The PDK used here is IHP SG13G2 with a modified .lib file: the timing, capacitance and power values were changed, while the .lef, .gds and wire RC files are unchanged. All results below are for the modified .lib, and differ from what the original PDK gives.

==> config.mk <==
export PLATFORM = ihp-sg13g2
export DESIGN_NAME = lif_neuron_array
export DESIGN_NICKNAME = d
export VERILOG_FILES = /design/src/rtl/lif_pkg.sv /design/src/rtl/lif_neuron_core.sv /design/src/rtl/lif_neuron_array.sv
export SDC_FILE = /design/constraint.sdc
export NUM_CORES = 2
export LEC_CHECK = 0
export BUFFER_PORTS_ARGS = -buffer_cell sg13g2_buf_2
export CAP_MARGIN = 20
export CORE_MARGIN = 25
export CORE_UTILIZATION = 60
export CTS_CLUSTER_SIZE = 5
export DETAILED_ROUTE_END_ITERATION = 12
export LIB_FILES = /design/modified/sg13g2_stdcell_typ_1p20V_25C.lib
export PLACE_DENSITY = 0.75
export REMOVE_ABC_BUFFERS = 1
export SYNTH_ARGS = -nofsm -noshare
export SYNTH_HDL_FRONTEND = slang
export SYNTH_SLANG_ARGS = --single-unit
==> constraint.sdc <==
create_clock -name clk -period 6.67 [get_ports clk]
set_input_delay 0.3335 -clock clk [delete_from_list [all_inputs] [get_ports clk]]
set_output_delay 0.3335 -clock clk [all_outputs]
set_load 0.005 [all_outputs]
==> src/rtl/lif_pkg.sv <==
// Shared types for the LIF neuron array: controller states and beat width.
package lif_pkg;

  localparam int BEAT_W = 8;

  typedef enum logic [1:0] {
    COLLECT = 2'd0,
    UPDATE  = 2'd1,
    LOAD    = 2'd2
  } state_t;

endpackage

==> src/rtl/lif_neuron_core.sv <==
// One leaky integrate-and-fire neuron: popcount synapses, leak, saturate, fire.
// Optional refractory counter enabled by LIF_REFRACTORY_EN.
module lif_neuron_core
  import lif_pkg::*;
#(
  parameter int INPUTS  = 64,
  parameter int U_W     = 10,
  parameter int REFRACT = 2
) (
  input  logic              clk,
  input  logic              reset,
  input  logic              update,
  input  logic [INPUTS-1:0] w,
  input  logic [INPUTS-1:0] x,
  input  logic [2:0]        shift,
  input  logic [U_W-1:0]    threshold,
  output logic              spike,
  output logic [U_W-1:0]    u
);

  if (REFRACT < 0) begin : g_bad_refract
    $error("lif_neuron_core: REFRACT must be non-negative");
  end

  logic [U_W-1:0]    u_q, u_d;
  logic              spike_q, spike_d;
  logic              refr_active;
  logic [INPUTS-1:0] wx;
  logic [U_W:0]      dot;
  logic [U_W:0]      dot_eff;
  logic [U_W-1:0]    leak;
  logic [U_W:0]      v_wide;
  logic [U_W-1:0]    v;
  logic              fire;

`ifdef LIF_REFRACTORY_EN
  localparam int R_W = (REFRACT > 0) ? $clog2(REFRACT + 1) : 1;
  localparam logic [R_W-1:0] REFRACT_V = R_W'(REFRACT);
  logic [R_W-1:0] refr_q, refr_d;

  assign refr_active = (refr_q != '0);

  always_comb begin
    refr_d = refr_q;
    if (update) begin
      if (fire)
        refr_d = REFRACT_V;
      else if (refr_active)
        refr_d = refr_q - 1'b1;
    end
  end

  always_ff @(posedge clk) begin
    if (reset) refr_q <= '0;
    else       refr_q <= refr_d;
  end
`else
  assign refr_active = 1'b0;
`endif

  always_comb begin
    wx  = w & x;
    dot = '0;
    for (int i = 0; i < INPUTS; i++)
      dot = dot + {{U_W{1'b0}}, wx[i]};
    dot_eff = refr_active ? '0 : dot;
    // Shift of zero means no leak, not "leak everything".
    leak   = (shift == 3'd0) ? '0 : (u_q >> shift);
    v_wide = {1'b0, u_q} - {1'b0, leak} + dot_eff;
    v      = v_wide[U_W] ? '1 : v_wide[U_W-1:0];
    fire   = !refr_active && (v >= threshold);

    u_d     = u_q;
    spike_d = spike_q;
    if (update) begin
      spike_d = fire;
      u_d     = fire ? (v - threshold) : v;
    end
  end

  always_ff @(posedge clk) begin
    if (reset) begin
      u_q     <= '0;
      spike_q <= 1'b0;
    end else begin
      u_q     <= u_d;
      spike_q <= spike_d;
    end
  end

  assign spike = spike_q;
  assign u     = u_q;

endmodule

==> src/rtl/lif_neuron_array.sv <==
// Array of LIF neurons sharing one byte-streamed input vector; weights are
// streamed in LOAD. Refractory behaviour is selected with LIF_REFRACTORY_EN.
module lif_neuron_array
  import lif_pkg::*;
#(
  parameter int INPUTS  = 64,
  parameter int NEURONS = 4,
  parameter int U_W     = 10,
  parameter int REFRACT = 2,
  localparam int SEL_W  = (NEURONS > 1) ? $clog2(NEURONS) : 1
) (
  input  logic               clk,
  input  logic               reset,
  input  logic               load_en,
  input  logic               data_valid,
  input  logic [7:0]         data_in,
  output logic               data_ready,
  input  logic [2:0]         shift,
  input  logic [U_W-1:0]     threshold,
  output logic [NEURONS-1:0] spikes,
  output logic               step_done,
  input  logic [SEL_W-1:0]   u_sel,
  output logic [U_W-1:0]     u_out
);

  localparam int BEATS  = INPUTS / BEAT_W;
  localparam int CNT_W  = $clog2(BEATS + 1);
  localparam int W_BITS = NEURONS * INPUTS;
  localparam logic [CNT_W-1:0] LAST_BEAT = CNT_W'(BEATS - 1);

  if ((INPUTS % BEAT_W) != 0 || INPUTS < BEAT_W) begin : g_bad_inputs
    $error("lif_neuron_array: INPUTS must be a multiple of 8 and >= 8");
  end
  if (U_W < $clog2(INPUTS + 1)) begin : g_bad_uw
    $error("lif_neuron_array: U_W too narrow for INPUTS");
  end

  state_t             state_q, state_d;
  logic [CNT_W-1:0]   beat_cnt_q, beat_cnt_d;
  logic [INPUTS-1:0]  x_q, x_d;
  logic [W_BITS-1:0]  w_q, w_d;
  logic               step_done_q, step_done_d;
  logic [U_W-1:0]     u_vec [NEURONS];

  always_comb begin
    state_d     = state_q;
    beat_cnt_d  = beat_cnt_q;
    x_d         = x_q;
    w_d         = w_q;
    step_done_d = 1'b0;
    case (state_q)
      COLLECT: begin
        // Switching to weight load drops any partially collected vector.
        if (load_en) begin
          state_d    = LOAD;
          beat_cnt_d = '0;
        end else if (data_valid) begin
          x_d = INPUTS'({x_q, data_in});
          if (beat_cnt_q == LAST_BEAT) begin
            state_d    = UPDATE;
            beat_cnt_d = '0;
          end else begin
            beat_cnt_d = beat_cnt_q + 1'b1;
          end
        end
      end
      UPDATE: begin
        state_d     = COLLECT;
        step_done_d = 1'b1;
      end
      LOAD: begin
        if (data_valid)
          w_d = W_BITS'({w_q, data_in});
        if (!load_en) begin
          state_d    = COLLECT;
          beat_cnt_d = '0;
        end
      end
      default: state_d = COLLECT;
    endcase
  end

  always_ff @(posedge clk) begin
    if (reset) begin
      state_q     <= COLLECT;
      beat_cnt_q  <= '0;
      x_q         <= '0;
      w_q         <= '0;
      step_done_q <= 1'b0;
    end else begin
      state_q     <= state_d;
      beat_cnt_q  <= beat_cnt_d;
      x_q         <= x_d;
      w_q         <= w_d;
      step_done_q <= step_done_d;
    end
  end

  assign data_ready = (state_q != UPDATE);
  assign step_done  = step_done_q;

  for (genvar gi = 0; gi < NEURONS; gi++) begin : g_neuron
    lif_neuron_core #(
      .INPUTS (INPUTS),
      .U_W    (U_W),
      .REFRACT(REFRACT)
    ) u_core (
      .clk      (clk),
      .reset    (reset),
      .update   (state_q == UPDATE),
      .w        (w_q[gi*INPUTS +: INPUTS]),
      .x        (x_q),
      .shift    (shift),
      .threshold(threshold),
      .spike    (spikes[gi]),
      .u        (u_vec[gi])
    );
  end

  always_comb begin
    u_out = '0;
    for (int k = 0; k < NEURONS; k++)
      if (int'(u_sel) == k) u_out = u_vec[k];
  end

endmodule

==> ihp-sg13g2_excerpts/config.mk <==
# Some lines of ihp-sg13g2/config.mk
# The design's config.mk overrides what is set with ?=.
export DONT_USE_CELLS += \
sg13g2_lgcp_1 \
sg13g2_sighold \
sg13g2_slgcp_1 \
sg13g2_dfrbp_2
export CORE_MARGIN ?= 17.5
export PLACE_DENSITY ?= 0.65
export MIN_ROUTING_LAYER    ?= Metal2
export MAX_ROUTING_LAYER    ?= Metal5
==> ihp-sg13g2_excerpts/tech.lef <==
# Some lines of ihp-sg13g2/lef/sg13g2_tech.lef
LAYER Metal1
  TYPE ROUTING ;
  DIRECTION HORIZONTAL ;
  PITCH 0.42 ;
  WIDTH 0.16 ;
END Metal1
LAYER Metal2
  TYPE ROUTING ;
  DIRECTION VERTICAL ;
  PITCH 0.48 ;
  WIDTH 0.20 ;
END Metal2
LAYER Metal3
  TYPE ROUTING ;
  DIRECTION HORIZONTAL ;
  PITCH 0.42 ;
  WIDTH 0.20 ;
END Metal3
LAYER Metal4
  TYPE ROUTING ;
  DIRECTION VERTICAL ;
  PITCH 0.48 ;
  WIDTH 0.20 ;
END Metal4
LAYER Metal5
  TYPE ROUTING ;
  DIRECTION HORIZONTAL ;
  PITCH 0.42 ;
  WIDTH 0.20 ;
END Metal5
# Some lines of ihp-sg13g2/lef/sg13g2_stdcell.lef
SITE CoreSite
  CLASS CORE ;
  SIZE 0.48 BY 3.78 ;
END CoreSite
==> ihp-sg13g2_excerpts/setRC.tcl <==
# Some lines of ihp-sg13g2/setRC.tcl
# kohm/um and pF/um, for estimates until the routed wires are extracted.
set_layer_rc -layer Metal2 -resistance 2.53519E-03 -capacitance 1.69121E-04
set_layer_rc -layer Metal3 -resistance 1.54329E-03 -capacitance 1.82832E-04
set_layer_rc -layer Metal4 -resistance 6.31424E-04 -capacitance 1.66454E-04
set_layer_rc -layer Metal5 -resistance 6.84051E-04 -capacitance 8.57431E-05
set_wire_rc -signal -resistance 2.07259E-03 -capacitance 1.73072E-04
set_wire_rc -clock -resistance 2.48603E-03 -capacitance 1.44812E-04
==> ihp-sg13g2_excerpts/modified/cells.lib <==
/* modified .lib: these are not the original PDK's values */
/* An excerpt, not the whole library; the values are the modified ones that the flow read. Cells:
   for some kinds of gate, the type with the most instances after synthesis. Some cells of the worst
   setup path after synthesis are included. Some of that path's arcs have their delay table, with
   only the index points near the path's slews and loads. Where several tables fit an arc's edges,
   the slowest sets its delay; tables that set no delay on this path are left out. Further tables
   are examples, with their first few index points only. Everything else is left out. */
/* /design/modified/sg13g2_stdcell_typ_1p20V_25C.lib (modified) */
library (sg13g2_stdcell_typ_1p20V_25C) {
  delay_model : table_lookup;
  capacitive_load_unit (1,pf);
  leakage_power_unit : "1pW";
  time_unit : "1ns";
  voltage_unit : "1V";
  input_threshold_pct_fall : 50;
  input_threshold_pct_rise : 50;
  nom_voltage : 1.2;
  output_threshold_pct_fall : 50;
  output_threshold_pct_rise : 50;
  slew_lower_threshold_pct_fall : 20;
  slew_lower_threshold_pct_rise : 20;
  slew_upper_threshold_pct_fall : 80;
  slew_upper_threshold_pct_rise : 80;
  power_lut_template (POWER_7x7ds1) {
    variable_1 : input_transition_time;
    variable_2 : total_output_net_capacitance;
  }
  lu_table_template (TIMING_DELAY_7x7ds1) {
    variable_1 : input_net_transition;
    variable_2 : total_output_net_capacitance;
  }
  power_lut_template (passive_POWER_7x1ds1) {
    variable_1 : input_transition_time;
  }
  cell (sg13g2_a21oi_1) {
    area : 9.072;
    cell_leakage_power : 175.15;
    pin (Y) {
      direction : "output";
      function : "!((A1*A2)+B1)";
    }
    pin (A1) {
      direction : "input";
      capacitance : 0.00355643;
    }
    pin (A2) {
      direction : "input";
      capacitance : 0.0035984;
    }
    pin (B1) {
      direction : "input";
      capacitance : 0.00339638;
    }
  }
  cell (sg13g2_a221oi_1) {
    area : 14.5152;
    pin (Y) {
      direction : "output";
      function : "!((A1*A2)+(B1*B2)+C1)";
      timing () {
        related_pin : "B1";
        timing_sense : negative_unate;
        timing_type : combinational;
        when : "(A1 * !A2 * B2 * !C1)";
        cell_rise (TIMING_DELAY_7x7ds1) {
          index_1 ("0.0186, 0.0966");
          index_2 ("0.001, 0.0234, 0.039");
          values ( \
            "0.0954356, 0.296232, 0.433787", \
            "0.122105, 0.32595, 0.464102" \
          );
        }
      }
    }
    pin (A1) {
      direction : "input";
      capacitance : 0.00350053;
    }
    pin (A2) {
      direction : "input";
      capacitance : 0.00354291;
    }
    pin (B1) {
      direction : "input";
      capacitance : 0.00345095;
    }
    pin (B2) {
      direction : "input";
      capacitance : 0.0035643;
    }
    pin (C1) {
      direction : "input";
      capacitance : 0.00336996;
    }
  }
  cell (sg13g2_and2_1) {
    area : 9.072;
    cell_leakage_power : 96.327;
    pin (X) {
      direction : "output";
      function : "(A*B)";
      timing () {
        related_pin : "A";
        timing_sense : positive_unate;
        timing_type : combinational;
        cell_rise (TIMING_DELAY_7x7ds1) {
          index_1 ("0.0186, 0.0966, 0.174");
          index_2 ("0.001, 0.0234");
          values ( \
            "0.0391155, 0.0796984", \
            "0.0581074, 0.0992645", \
            "0.0705705, 0.112215" \
          );
        }
      }
    }
    pin (A) {
      direction : "input";
      capacitance : 0.00231373;
    }
    pin (B) {
      direction : "input";
      capacitance : 0.00230787;
    }
  }
  cell (sg13g2_buf_1) {
    area : 7.2576;
    cell_leakage_power : 138.999;
    pin (X) {
      direction : "output";
      function : "A";
    }
    pin (A) {
      direction : "input";
      capacitance : 0.0026708;
    }
  }
  cell (sg13g2_buf_2) {
    area : 9.072;
    pin (X) {
      direction : "output";
      function : "A";
      timing () {
        related_pin : "A";
        timing_sense : positive_unate;
        timing_type : combinational;
        cell_rise (TIMING_DELAY_7x7ds1) {
          index_1 ("0.0186, 0.0966, 0.174");
          index_2 ("0.001, 0.0468");
          values ( \
            "0.0342017, 0.0769832", \
            "0.0570401, 0.100481", \
            "0.0718171, 0.116162" \
          );
        }
      }
    }
    pin (A) {
      direction : "input";
      capacitance : 0.00309073;
    }
  }
  cell (sg13g2_dfrbpq_1) {
    area : 48.9888;
    cell_leakage_power : 581.988;
    pin (Q) {
      direction : "output";
      function : "IQ";
      timing () {
        related_pin : "CLK";
        timing_sense : non_unate;
        timing_type : rising_edge;
        cell_rise (TIMING_DELAY_7x7ds1) {
          index_1 ("0.0186, 0.0966");
          index_2 ("0.001, 0.0234");
          values ( \
            "0.0937872, 0.132934", \
            "0.11633, 0.155821" \
          );
        }
      }
    }
    pin (CLK) {
      direction : "input";
      capacitance : 0.0025758;
      internal_power () {
        rise_power (passive_POWER_7x1ds1) {
          index_1 ("0.0186, 0.0966");
          values ( \
            "0.00905838, 0.00874161" \
          );
        }
      }
    }
    pin (D) {
      direction : "input";
      capacitance : 0.00132025;
    }
    pin (RESET_B) {
      direction : "input";
      capacitance : 0.00473059;
    }
    ff (IQ,IQN) {
      clear : "RESET_B'";
      clocked_on : "CLK";
      next_state : "D";
    }
  }
  cell (sg13g2_inv_1) {
    area : 5.4432;
    cell_leakage_power : 69.9336;
    pin (Y) {
      direction : "output";
      function : "!(A)";
      timing () {
        related_pin : "A";
        timing_sense : negative_unate;
        timing_type : combinational;
        cell_rise (TIMING_DELAY_7x7ds1) {
          index_1 ("0.0186, 0.0966, 0.174");
          index_2 ("0.001, 0.0234");
          values ( \
            "0.0170687, 0.0704644", \
            "0.0330617, 0.105725", \
            "0.0410512, 0.133655" \
          );
        }
      }
    }
    pin (A) {
      direction : "input";
      capacitance : 0.00252336;
    }
  }
  cell (sg13g2_mux2_1) {
    area : 18.144;
    cell_leakage_power : 192.144;
    pin (X) {
      direction : "output";
      function : "(!S*A0)+(S*A1)";
      timing () {
        related_pin : "S";
        timing_sense : negative_unate;
        timing_type : combinational;
        when : "(A0 * !A1)";
        cell_fall (TIMING_DELAY_7x7ds1) {
          index_1 ("0.0186, 0.0966, 0.174");
          index_2 ("0.001, 0.0234, 0.039");
          values ( \
            "0.138607, 0.204684, 0.240811", \
            "0.171992, 0.237997, 0.274246", \
            "0.193266, 0.259153, 0.295551" \
          );
        }
      }
    }
    pin (A0) {
      direction : "input";
      capacitance : 0.00350349;
    }
    pin (A1) {
      direction : "input";
      capacitance : 0.00363461;
    }
    pin (S) {
      direction : "input";
      capacitance : 0.00636339;
    }
  }
  cell (sg13g2_nand2_1) {
    area : 7.2576;
    cell_leakage_power : 95.0574;
    pin (Y) {
      direction : "output";
      function : "!(A*B)";
      internal_power () {
        related_pin : "B";
        rise_power (POWER_7x7ds1) {
          index_1 ("0.0186, 0.0966");
          index_2 ("0.001, 0.0234, 0.039");
          values ( \
            "0.00174552, 0.00187754, 0.00185545", \
            "0.00160901, 0.00175573, 0.00176038" \
          );
        }
      }
    }
    pin (A) {
      direction : "input";
      capacitance : 0.00320338;
    }
    pin (B) {
      direction : "input";
      capacitance : 0.00330571;
    }
  }
  cell (sg13g2_nand3_1) {
    area : 9.072;
    pin (Y) {
      direction : "output";
      function : "!(A*B*C)";
      timing () {
        related_pin : "A";
        timing_sense : negative_unate;
        timing_type : combinational;
        cell_fall (TIMING_DELAY_7x7ds1) {
          index_1 ("0.0966, 0.174");
          index_2 ("0.001, 0.0234");
          values ( \
            "0.0492886, 0.154128", \
            "0.0607996, 0.179154" \
          );
        }
      }
    }
    pin (A) {
      direction : "input";
      capacitance : 0.00319654;
    }
    pin (B) {
      direction : "input";
      capacitance : 0.00334053;
    }
    pin (C) {
      direction : "input";
      capacitance : 0.00330688;
    }
  }
  cell (sg13g2_nor2_1) {
    area : 7.2576;
    cell_leakage_power : 116.922;
    pin (Y) {
      direction : "output";
      function : "!(A+B)";
    }
    pin (A) {
      direction : "input";
      capacitance : 0.0026758;
    }
    pin (B) {
      direction : "input";
      capacitance : 0.00256877;
    }
  }
  cell (sg13g2_nor2_2) {
    area : 10.8864;
    pin (Y) {
      direction : "output";
      function : "!(A+B)";
      timing () {
        related_pin : "A";
        timing_sense : negative_unate;
        timing_type : combinational;
        cell_rise (TIMING_DELAY_7x7ds1) {
          index_1 ("0.0186, 0.0966");
          index_2 ("0.001, 0.0234");
          values ( \
            "0.0338794, 0.0913346", \
            "0.0539462, 0.117732" \
          );
        }
      }
    }
    pin (A) {
      direction : "input";
      capacitance : 0.00510692;
    }
    pin (B) {
      direction : "input";
      capacitance : 0.0049318;
    }
  }
  cell (sg13g2_o21ai_1) {
    area : 9.072;
    cell_leakage_power : 144.37;
    pin (Y) {
      direction : "output";
      function : "!((A1+A2)*B1)";
      timing () {
        related_pin : "A1";
        timing_sense : negative_unate;
        timing_type : combinational;
        cell_rise (TIMING_DELAY_7x7ds1) {
          index_1 ("0.0186, 0.0966, 0.174");
          index_2 ("0.001, 0.0234");
          values ( \
            "0.043447, 0.145358", \
            "0.0619764, 0.166421", \
            "0.0740246, 0.184447" \
          );
        }
      }
    }
    pin (A1) {
      direction : "input";
      capacitance : 0.00421444;
    }
    pin (A2) {
      direction : "input";
      capacitance : 0.00417575;
    }
    pin (B1) {
      direction : "input";
      capacitance : 0.00401204;
    }
  }
  cell (sg13g2_or2_1) {
    area : 9.072;
    cell_leakage_power : 168.896;
    pin (X) {
      direction : "output";
      function : "(A+B)";
    }
    pin (A) {
      direction : "input";
      capacitance : 0.00244406;
    }
    pin (B) {
      direction : "input";
      capacitance : 0.00227415;
    }
  }
  cell (sg13g2_or3_1) {
    area : 12.7008;
    pin (X) {
      direction : "output";
      function : "(A+B+C)";
      timing () {
        related_pin : "C";
        timing_sense : positive_unate;
        timing_type : combinational;
        cell_rise (TIMING_DELAY_7x7ds1) {
          index_1 ("0.0966, 0.174, 0.3294");
          index_2 ("0.001, 0.0234");
          values ( \
            "0.0935737, 0.161265", \
            "0.116574, 0.185461", \
            "0.148956, 0.221381" \
          );
        }
      }
    }
    pin (A) {
      direction : "input";
      capacitance : 0.00256829;
    }
    pin (B) {
      direction : "input";
      capacitance : 0.00250235;
    }
    pin (C) {
      direction : "input";
      capacitance : 0.00237905;
    }
  }
  cell (sg13g2_tiehi) {
    area : 7.2576;
    cell_leakage_power : 41.8076;
    pin (L_HI) {
      direction : "output";
      function : "1";
    }
  }
  cell (sg13g2_xnor2_1) {
    area : 14.5152;
    cell_leakage_power : 146.075;
    pin (Y) {
      direction : "output";
      function : "!(A^B)";
      timing () {
        related_pin : "B";
        timing_sense : non_unate;
        timing_type : combinational;
        cell_rise (TIMING_DELAY_7x7ds1) {
          index_1 ("0.0186, 0.0966");
          index_2 ("0.001, 0.0234");
          values ( \
            "0.0315838, 0.120741", \
            "0.0505442, 0.144869" \
          );
        }
      }
      internal_power () {
        related_pin : "B";
        rise_power (POWER_7x7ds1) {
          index_1 ("0.0186, 0.0966, 0.174");
          index_2 ("0.001, 0.0234, 0.039");
          values ( \
            "0.00485234, 0.00483218, 0.00472209", \
            "0.00464666, 0.00474282, 0.00471945", \
            "0.00465006, 0.00475133, 0.00471778" \
          );
        }
      }
    }
    pin (A) {
      direction : "input";
      capacitance : 0.00494718;
    }
    pin (B) {
      direction : "input";
      capacitance : 0.00447771;
    }
  }
}
(results with the modified .lib)
# Word level (Yosys, flattened, before mapping)
# Index checks and enable logic that the tools add are counted.
# totals
ff_bits,371
wordCells,336
inputBits,27
# op_classes
order_cmp,4
add_sub_neg,265
n_shift,4
reduce_logical,8
bitwise_logic,5
eq_ne,10
muxes,27
# ops
op,n
adder 11 x 1 -> 11 bit,248
bitwise AND 64 bit,4
2-to-1 mux 10 bit,16
adder 11 bit,4
subtractor 10 x 10 -> 11 bit,4
>= comparator 10 bit,4
right shift 10 x 3 -> 10 bit,4
subtractor 10 bit,4
2-to-1 mux 4 bit,4
AND reduction 3 bit,3
adder 1 x 1 -> 2 bit,4
2-to-1 mux 2 bit,4
one-hot mux 4 bit (2 select lines),1
"== test 2 bit, second input constant",3
"!= test 3 bit, second input constant",2
"adder 4 x 1 -> 4 bit, second input constant",1
"== test 2 x 1 -> 1 bit, second input constant",2
"== test 4 x 3 -> 1 bit, second input constant",1
zero test 2 bit,2
one-hot mux 2 bit (2 select lines),1
zero test 3 bit,1
"!= test 2 x 1 -> 1 bit, second input constant",1
"!= test 2 bit, second input constant",1
AND reduction 2 bit,1
3 further kinds,3

# Depth between registers and ports, before layout
# logic_depth
depth_word,68
ltp_mapped,45
depth_no_buf,29

# By module
# Synthesis repeated with hierarchy kept, for this count alone.
# unflattened
cells_unflattened,6097
area_unflattened_um2,76991.8
# modules_own_cells
module,cells_per_inst,area_per_inst_um2,n_inst
lif_neuron_core,1151,12140.5,4
lif_neuron_array,1493,28429.8,1

# Least setup slack after synthesis
# No wires, ideal clock.
# synth_timing
kind,in2reg
startpoint,input port shift[0]
endpoint,register g_neuron[3].u_core.u_q[6]
setup_slack_ps,2708
setup_ps,71
t_required_ps,6599
path_buffers,9
arrival_time_ps,3891
stages,38
path_cell_list,buf_8 > mux2_1 > a221oi_1 > or3_1 > buf_2 > xnor2_1 > buf_4 > xnor2_1 > xnor2_1 > xnor2_1 > nand3_1 > a221oi_1 > or4_1 > buf_4 > a221oi_1 > or4_2 > xnor2_1 > buf_4 > [2 not listed] > or3_1 > buf_1 > nand4_1 > nand3_1 > a21oi_1 > mux2_1 > buf_1 > nor2_1 > or2_1 > a22oi_1 > buf_2 > nor2_2 > buf_8 > nor2_2 > mux2_1 > a221oi_1 > a21oi_2 > a21o_1
# synth_via
elab_chain_cells,7
elab_cells_between_ends,9
cone_classes,add/sub: 3; order compare: 1; shift: 1; mux: 3; reduce/logical: 1
# synth_rtl
element,line_no,text
start: declaration,lif_neuron_array.sv:18,"input logic [2:0] shift,"
right shift 10 x 3 -> 10 bit or zero test 3 bit (tied branches),lif_neuron_core.sv:68,leak = (shift == 3'd0) ? '0 : (u_q >> shift);
2-to-1 mux 10 bit (*),lif_neuron_core.sv:68,
subtractor 10 x 10 -> 11 bit (*),lif_neuron_core.sv:69,"v_wide = {1'b0, u_q} - {1'b0, leak} + dot_eff;"
adder 11 bit (*),lif_neuron_core.sv:69,
2-to-1 mux 10 bit (*),lif_neuron_core.sv:70,v = v_wide[U_W] ? '1 : v_wide[U_W-1:0];
subtractor 10 bit or >= comparator 10 bit (tied branches),"lif_neuron_core.sv:77, lif_neuron_core.sv:71",
2-to-1 mux 10 bit (*),lif_neuron_core.sv:77,u_d = fire ? (v - threshold) : v;
end signal: assignment,lif_neuron_core.sv:86,u_q <= u_d;
end: declaration,lif_neuron_core.sv:25,"logic [U_W-1:0] u_q, u_d;"
# Mark *: on every way between the ends. The rest lies on a longest branch, timed or not.
# A chain may end at the register's enable or synchronous reset.

# Worst setup path in the final report
# layout_timing
startpoint,input port shift[0]
endpoint,register g_neuron[1].u_core.u_q[1]
# layout_via
elab_chain_cells,7
elab_cells_between_ends,9
cone_classes,add/sub: 3; order compare: 1; shift: 1; mux: 3; reduce/logical: 1
# layout_rtl
element,line_no
right shift 10 x 3 -> 10 bit or zero test 3 bit (tied branches),lif_neuron_core.sv:68
2-to-1 mux 10 bit (*),lif_neuron_core.sv:68
subtractor 10 x 10 -> 11 bit (*),lif_neuron_core.sv:69
adder 11 bit (*),lif_neuron_core.sv:69
2-to-1 mux 10 bit (*),lif_neuron_core.sv:70
subtractor 10 bit or >= comparator 10 bit (tied branches),"lif_neuron_core.sv:77, lif_neuron_core.sv:71"
2-to-1 mux 10 bit (*),lif_neuron_core.sv:77
end signal: assignment,lif_neuron_core.sv:86
end: declaration,lif_neuron_core.sv:25
# Marks and branches as above.

# Cells and area after synthesis, for the excerpt's cell types
# synth_cells_by_type
cell_type,n,area_um2
nand2_1,1302,9449.4
a21oi_1,595,5397.8
buf_1,584,4238.4
xnor2_1,409,5936.7
o21ai_1,388,3519.9
dfrbpq_1,371,18174.8
nor2_1,346,2511.1
nand3_1,193,1750.9
and2_1,156,1415.2
mux2_1,154,2794.2
inv_1,132,718.5
or2_1,110,997.9
a221oi_1,90,1306.4
buf_2,82,743.9
or3_1,41,520.7
nor2_2,4,43.5
tiehi,1,7.3
other types (23),1120,13478.0
all cells,6078,73004.8

# Cell delays on the worst setup path before layout
# No wires, ideal clock.
# synth_launch
kind,in2reg
port_arrival_ns,0.3335
# synth_arcs
cell_type,arc,edge_in_out,input_slew_ns,load_cap_pF,cell_delay_ns
buf_8,A->X,rise->rise,0.0000,0.0681,0.0445
mux2_1,S->X,rise->fall,0.0282,0.0035,0.1500
a221oi_1,B1->Y,fall->rise,0.0366,0.0051,0.1384
or3_1,C->X,rise->rise,0.1329,0.0031,0.1109
buf_2,A->X,rise->rise,0.0285,0.0113,0.0467
xnor2_1,A->Y,rise->rise,0.0215,0.0046,0.0569
buf_4,A->X,rise->rise,0.0506,0.0194,0.0629
xnor2_1,B->Y,rise->rise,0.0230,0.0121,0.0769
xnor2_1,B->Y,rise->rise,0.0867,0.0091,0.0820
xnor2_1,B->Y,rise->rise,0.0753,0.0133,0.0962
nand3_1,A->Y,rise->fall,0.0975,0.0070,0.0774
a221oi_1,B2->Y,fall->rise,0.0657,0.0052,0.1622
[14 not listed],n/a,n/a,n/a,n/a,n/a
buf_1,A->X,fall->fall,0.0348,0.0165,0.0598
nor2_1,B->Y,fall->rise,0.0366,0.0055,0.0584
or2_1,B->X,rise->rise,0.0596,0.0038,0.0790
a22oi_1,B1->Y,rise->fall,0.0289,0.0030,0.0513
buf_2,A->X,fall->fall,0.0549,0.0174,0.0611
nor2_2,A->Y,fall->rise,0.0247,0.0103,0.0594
buf_8,A->X,rise->rise,0.0550,0.0324,0.0524
nor2_2,B->Y,rise->fall,0.0190,0.0036,0.0198
mux2_1,A1->X,fall->fall,0.0174,0.0035,0.1048
a221oi_1,B2->Y,fall->rise,0.0366,0.0068,0.1658
a21oi_2,A1->Y,rise->fall,0.1541,0.0030,0.0819
a21o_1,B1->X,fall->fall,0.0523,0.0013,0.1051
# synth_capture
arrival_time_ns,3.8905
t_required_ns,6.5987
setup_slack_ns,2.7082

(results with the modified .lib)
==> results.sh <==
export IMPL_dr_pass1_iters=7
export IMPL_clock_latency_ns=0.21
export IMPL_critPathArrivalTime_ns=5.69
export IMPL_routed_via_density=6.74
export IMPL_numCtsBuffers=92
export IMPL_critPathCaptureType="flip-flop"
export IMPL_fmax_mhz=180
export IMPL_clock_skew_final_ns=0.0203
export IMPL_final_cell_mix="nand2_1 (1302), a21oi_1 (595), xnor2_1 (409)"
export IMPL_fp_row_count=91
export IMPL_clock_path_buffers=3
export IMPL_post_route_period_util_pct=83.4
export IMPL_pin_count=43
export IMPL_tns_ns=0
export IMPL_stdcell_count=6181
export IMPL_clk_pin_slew_ns=0.01
export IMPL_ys_seq_elements=371
export IMPL_crit_path_top_delay_cell="nor4_1"
export IMPL_die_w_um=399
export IMPL_worst_r2r_endpoint="g_neuron[1].u_core.u[1]"
export IMPL_drv_fanout=1
export IMPL_n_tap_cell=0
export IMPL_gp_congestion=0.579
export IMPL_wl_per_cell_um=28.5
export IMPL_fp_coreArea_um2=120000
export IMPL_wl_metal4_mm=15.4
export IMPL_die_y_um=399
export IMPL_grtUsageTotal_pct=14.0
export IMPL_grt_max_degree=17
export IMPL_power_density_nw_per_um2=80.1
export IMPL_ys_types=40
export IMPL_yosys_warnings=1
export IMPL_rsz0062_at_grt="no"
export IMPL_critical_path_most_common_cell="buf_1"
export IMPL_rr_worst_depth=33
export IMPL_grt_overflow_total=0
export IMPL_cts_tree="done"
export IMPL_drc=0
export IMPL_dr_total_vias=41700
export IMPL_endpoint="g_neuron[1].u_core.u[1]"
export IMPL_die_area_um2=159000
export IMPL_slew_limit_headroom_pct=72.3
export IMPL_portBuffers=42
export IMPL_syn_inst=6078
export IMPL_status="finished with violations"
export IMPL_htreeDepth=4
export IMPL_violations="fanout limit"
export IMPL_finalHoldViolCount=0
export IMPL_area_growth_pct=5.63
export IMPL_initial_core_util_pct=61.0
export IMPL_avgSynthCellArea_um2=12.0
export IMPL_fillers=6384
export IMPL_finalCriticalPeriod_ns=5.56
export IMPL_ctsRootBufferMaster="buf_16"
export IMPL_grt_pass1_wl_mm=266
export IMPL_dr_wl_metal3_mm=77.8
export IMPL_finalInstanceArea_um2=77100
export IMPL_crit_start="shift[0]"
export IMPL_p_leak_uw=2.59
export IMPL_dp_cells=6082
export IMPL_ys_seq_area_share_pct=24.9
export IMPL_drv_slew=0
export IMPL_ctsHoldBuffers=0
export IMPL_grt_pass1_vias=38900
export IMPL_cts_resized=0
export IMPL_wl_metal2_mm=82.8
export IMPL_final_common_cell="nand2_1"
export IMPL_worstReg2RegStart="g_neuron[1].u_core.u[2]"
export IMPL_crit_required_ns=6.80
export IMPL_antenna_found_initial=0
export IMPL_drt_iter0_drc=3260
export IMPL_cap_violations=0
export IMPL_num_nets_final=6203
export IMPL_rrSetupSlack_ns=1.37
export IMPL_hold_class="reg -> reg"
export IMPL_worst_pin_slew_ns=0.694
export IMPL_dp_hpwl_mm=145
export IMPL_cp_start_kind="primary input"
export IMPL_netlist_area_um2=73000
export IMPL_drt_total_wl_mm=176
export IMPL_placed_area_um2=72700
export IMPL_diodes=0
export IMPL_cts_setup_buffers=0
export IMPL_clock_sinks=371
export IMPL_ant_nets=0
export IMPL_setup_viol=0
export IMPL_critical_path_class="in -> reg"
export IMPL_drive_gt1_share_pct=2.75
export IMPL_crit_fanout=8
export IMPL_cp_slowest_stage_delay_ns=0.41
export IMPL_vdd_drop_max_mv=3.90
## Yosys cell counts
master | count | share of area [%]
buf_2 | 82 | 1.0
and4_1 | 33 | 0.66
xor2_1 | 173 | 3.4
nand4_1 | 99 | 1.5
and2_1 | 156 | 1.9
or2_1 | 110 | 1.4
a21o_1 | 154 | 2.7
and3_1 | 47 | 0.82
nand3_1 | 193 | 2.4
mux2_1 | 154 | 3.8
nor4_2 | 5 | 0.15
a22oi_1 | 127 | 1.9
a21oi_2 | 12 | 0.24
nor2b_1 | 66 | 0.82
nand2b_1 | 106 | 1.3
inv_1 | 132 | 0.98
a221oi_1 | 90 | 1.8
buf_4 | 30 | 0.60
nor2b_2 | 1 | 0.017
nor4_1 | 45 | 0.67
dfrbpq_1 | 371 | 25
nor3_1 | 142 | 1.8
nor3_2 | 3 | 0.067
buf_8 | 3 | 0.097
xnor2_1 | 409 | 8.1
or4_1 | 20 | 0.40
nor2_1 | 346 | 3.4
nand2_1 | 1302 | 13
nor2_2 | 4 | 0.060
buf_1 | 584 | 5.8
tiehi | 1 | 0.0099
mux2_2 | 1 | 0.027
nand2_2 | 2 | 0.030
nand3b_1 | 37 | 0.64
or3_1 | 41 | 0.71
a21oi_1 | 595 | 7.4
mux4_1 | 12 | 0.63
or4_2 | 1 | 0.022
a21o_2 | 1 | 0.020
o21ai_1 | 388 | 4.8
## layout make-up
cell class / count / area, µm² / share of cell area [%]
clock buffers: 98 / 4410 / 5.71
clock inverters: 1 / 10.9 / 0.0141
inverters: 132 / 719 / 0.932
multi-input cells: 4875 / 48600 / 63.0
flip-flops and latches: 371 / 18200 / 23.6
tie cells: 371 / 2690 / 3.49
repair buffers: 333 / 2490 / 3.23
## metrics by stage
| step | hold slack [ns] | power [µW] | worst slack (ns) | utilization (%) |
|---|---|---|---|---|
| floorplan | 0.144 | 2840 | 1.95 | - |
| global placement | 0.156 | 2990 | 1.18 | 60.7 |
| detailed placement | 0.164 | 3000 | 1.01 | 60.7 |
| CTS | 0.159 | 6160 | 1.23 | 64.4 |
| global route | 0.166 | 6320 | 0.836 | 64.4 |
| finish | 0.167 | 6180 | 1.11 | 64.4 |
## worst min-delay path by stage
stage	start	to	depth (start not counted)
2_1_floorplan	beat_cnt_q[3]	state_q[0]	1
3_3_place_gp	beat_cnt_q[3]	state_q[0]	1
3_5_place_dp	beat_cnt_q[3]	state_q[0]	1
4_1_cts	w_q[95]	w_q[103]	2
5_1_grt	load_en	state_q[1]	3
6_report	beat_cnt_q[3]	state_q[0]	1
## cell families (layout without fill, tap and decap cells)
| group | Yosys count | after routing | share of synthesized area (%) |
|---|---|---|---|
| AND/OR/NAND/NOR | 2759 | 2759 | 31.7 |
| AO/OA/AOI/OAI | 1367 | 1367 | 18.8 |
| buffers and inverters | 831 | 564 | 8.50 |
| XOR/XNOR | 582 | 582 | 11.6 |
| flip-flops | 371 | 371 | 24.9 |
| multiplexers | 167 | 167 | 4.48 |
| other | 1 | 371 | 0.00994 |
## registers in the layout (all words and copies together), names as in the netlist
name and cells:
step_done 1, beat_cnt_q 4, g_neuron.u_core.spike 4, x_q 64
w_q 256, state_q 2, g_neuron.u_core.u 40
## metal layers
layer	global-route usage, %	share of wire, %
Metal5	0	0.14
Metal4	1.17	8.8
Metal3	22.4	44
Metal2	33.7	47
## critical path: cells and delay by family
kind | cells | cell delay [ns]
compound gates | 13 | 1.98
buf+inv | 7 | 0.66
simple gates | 13 | 2.46
xor+xnor | 2 | 0.29
## report_power, final
| part | internal (µW) | switching (µW) | total (µW) |
|---|---|---|---|
| combinational | 162 | 352 | 515 |
| clock | 2220 | 948 | 3170 |
| sequential | 2490 | 6.96 | 2490 |
Power figures use the tool's default switching activity.
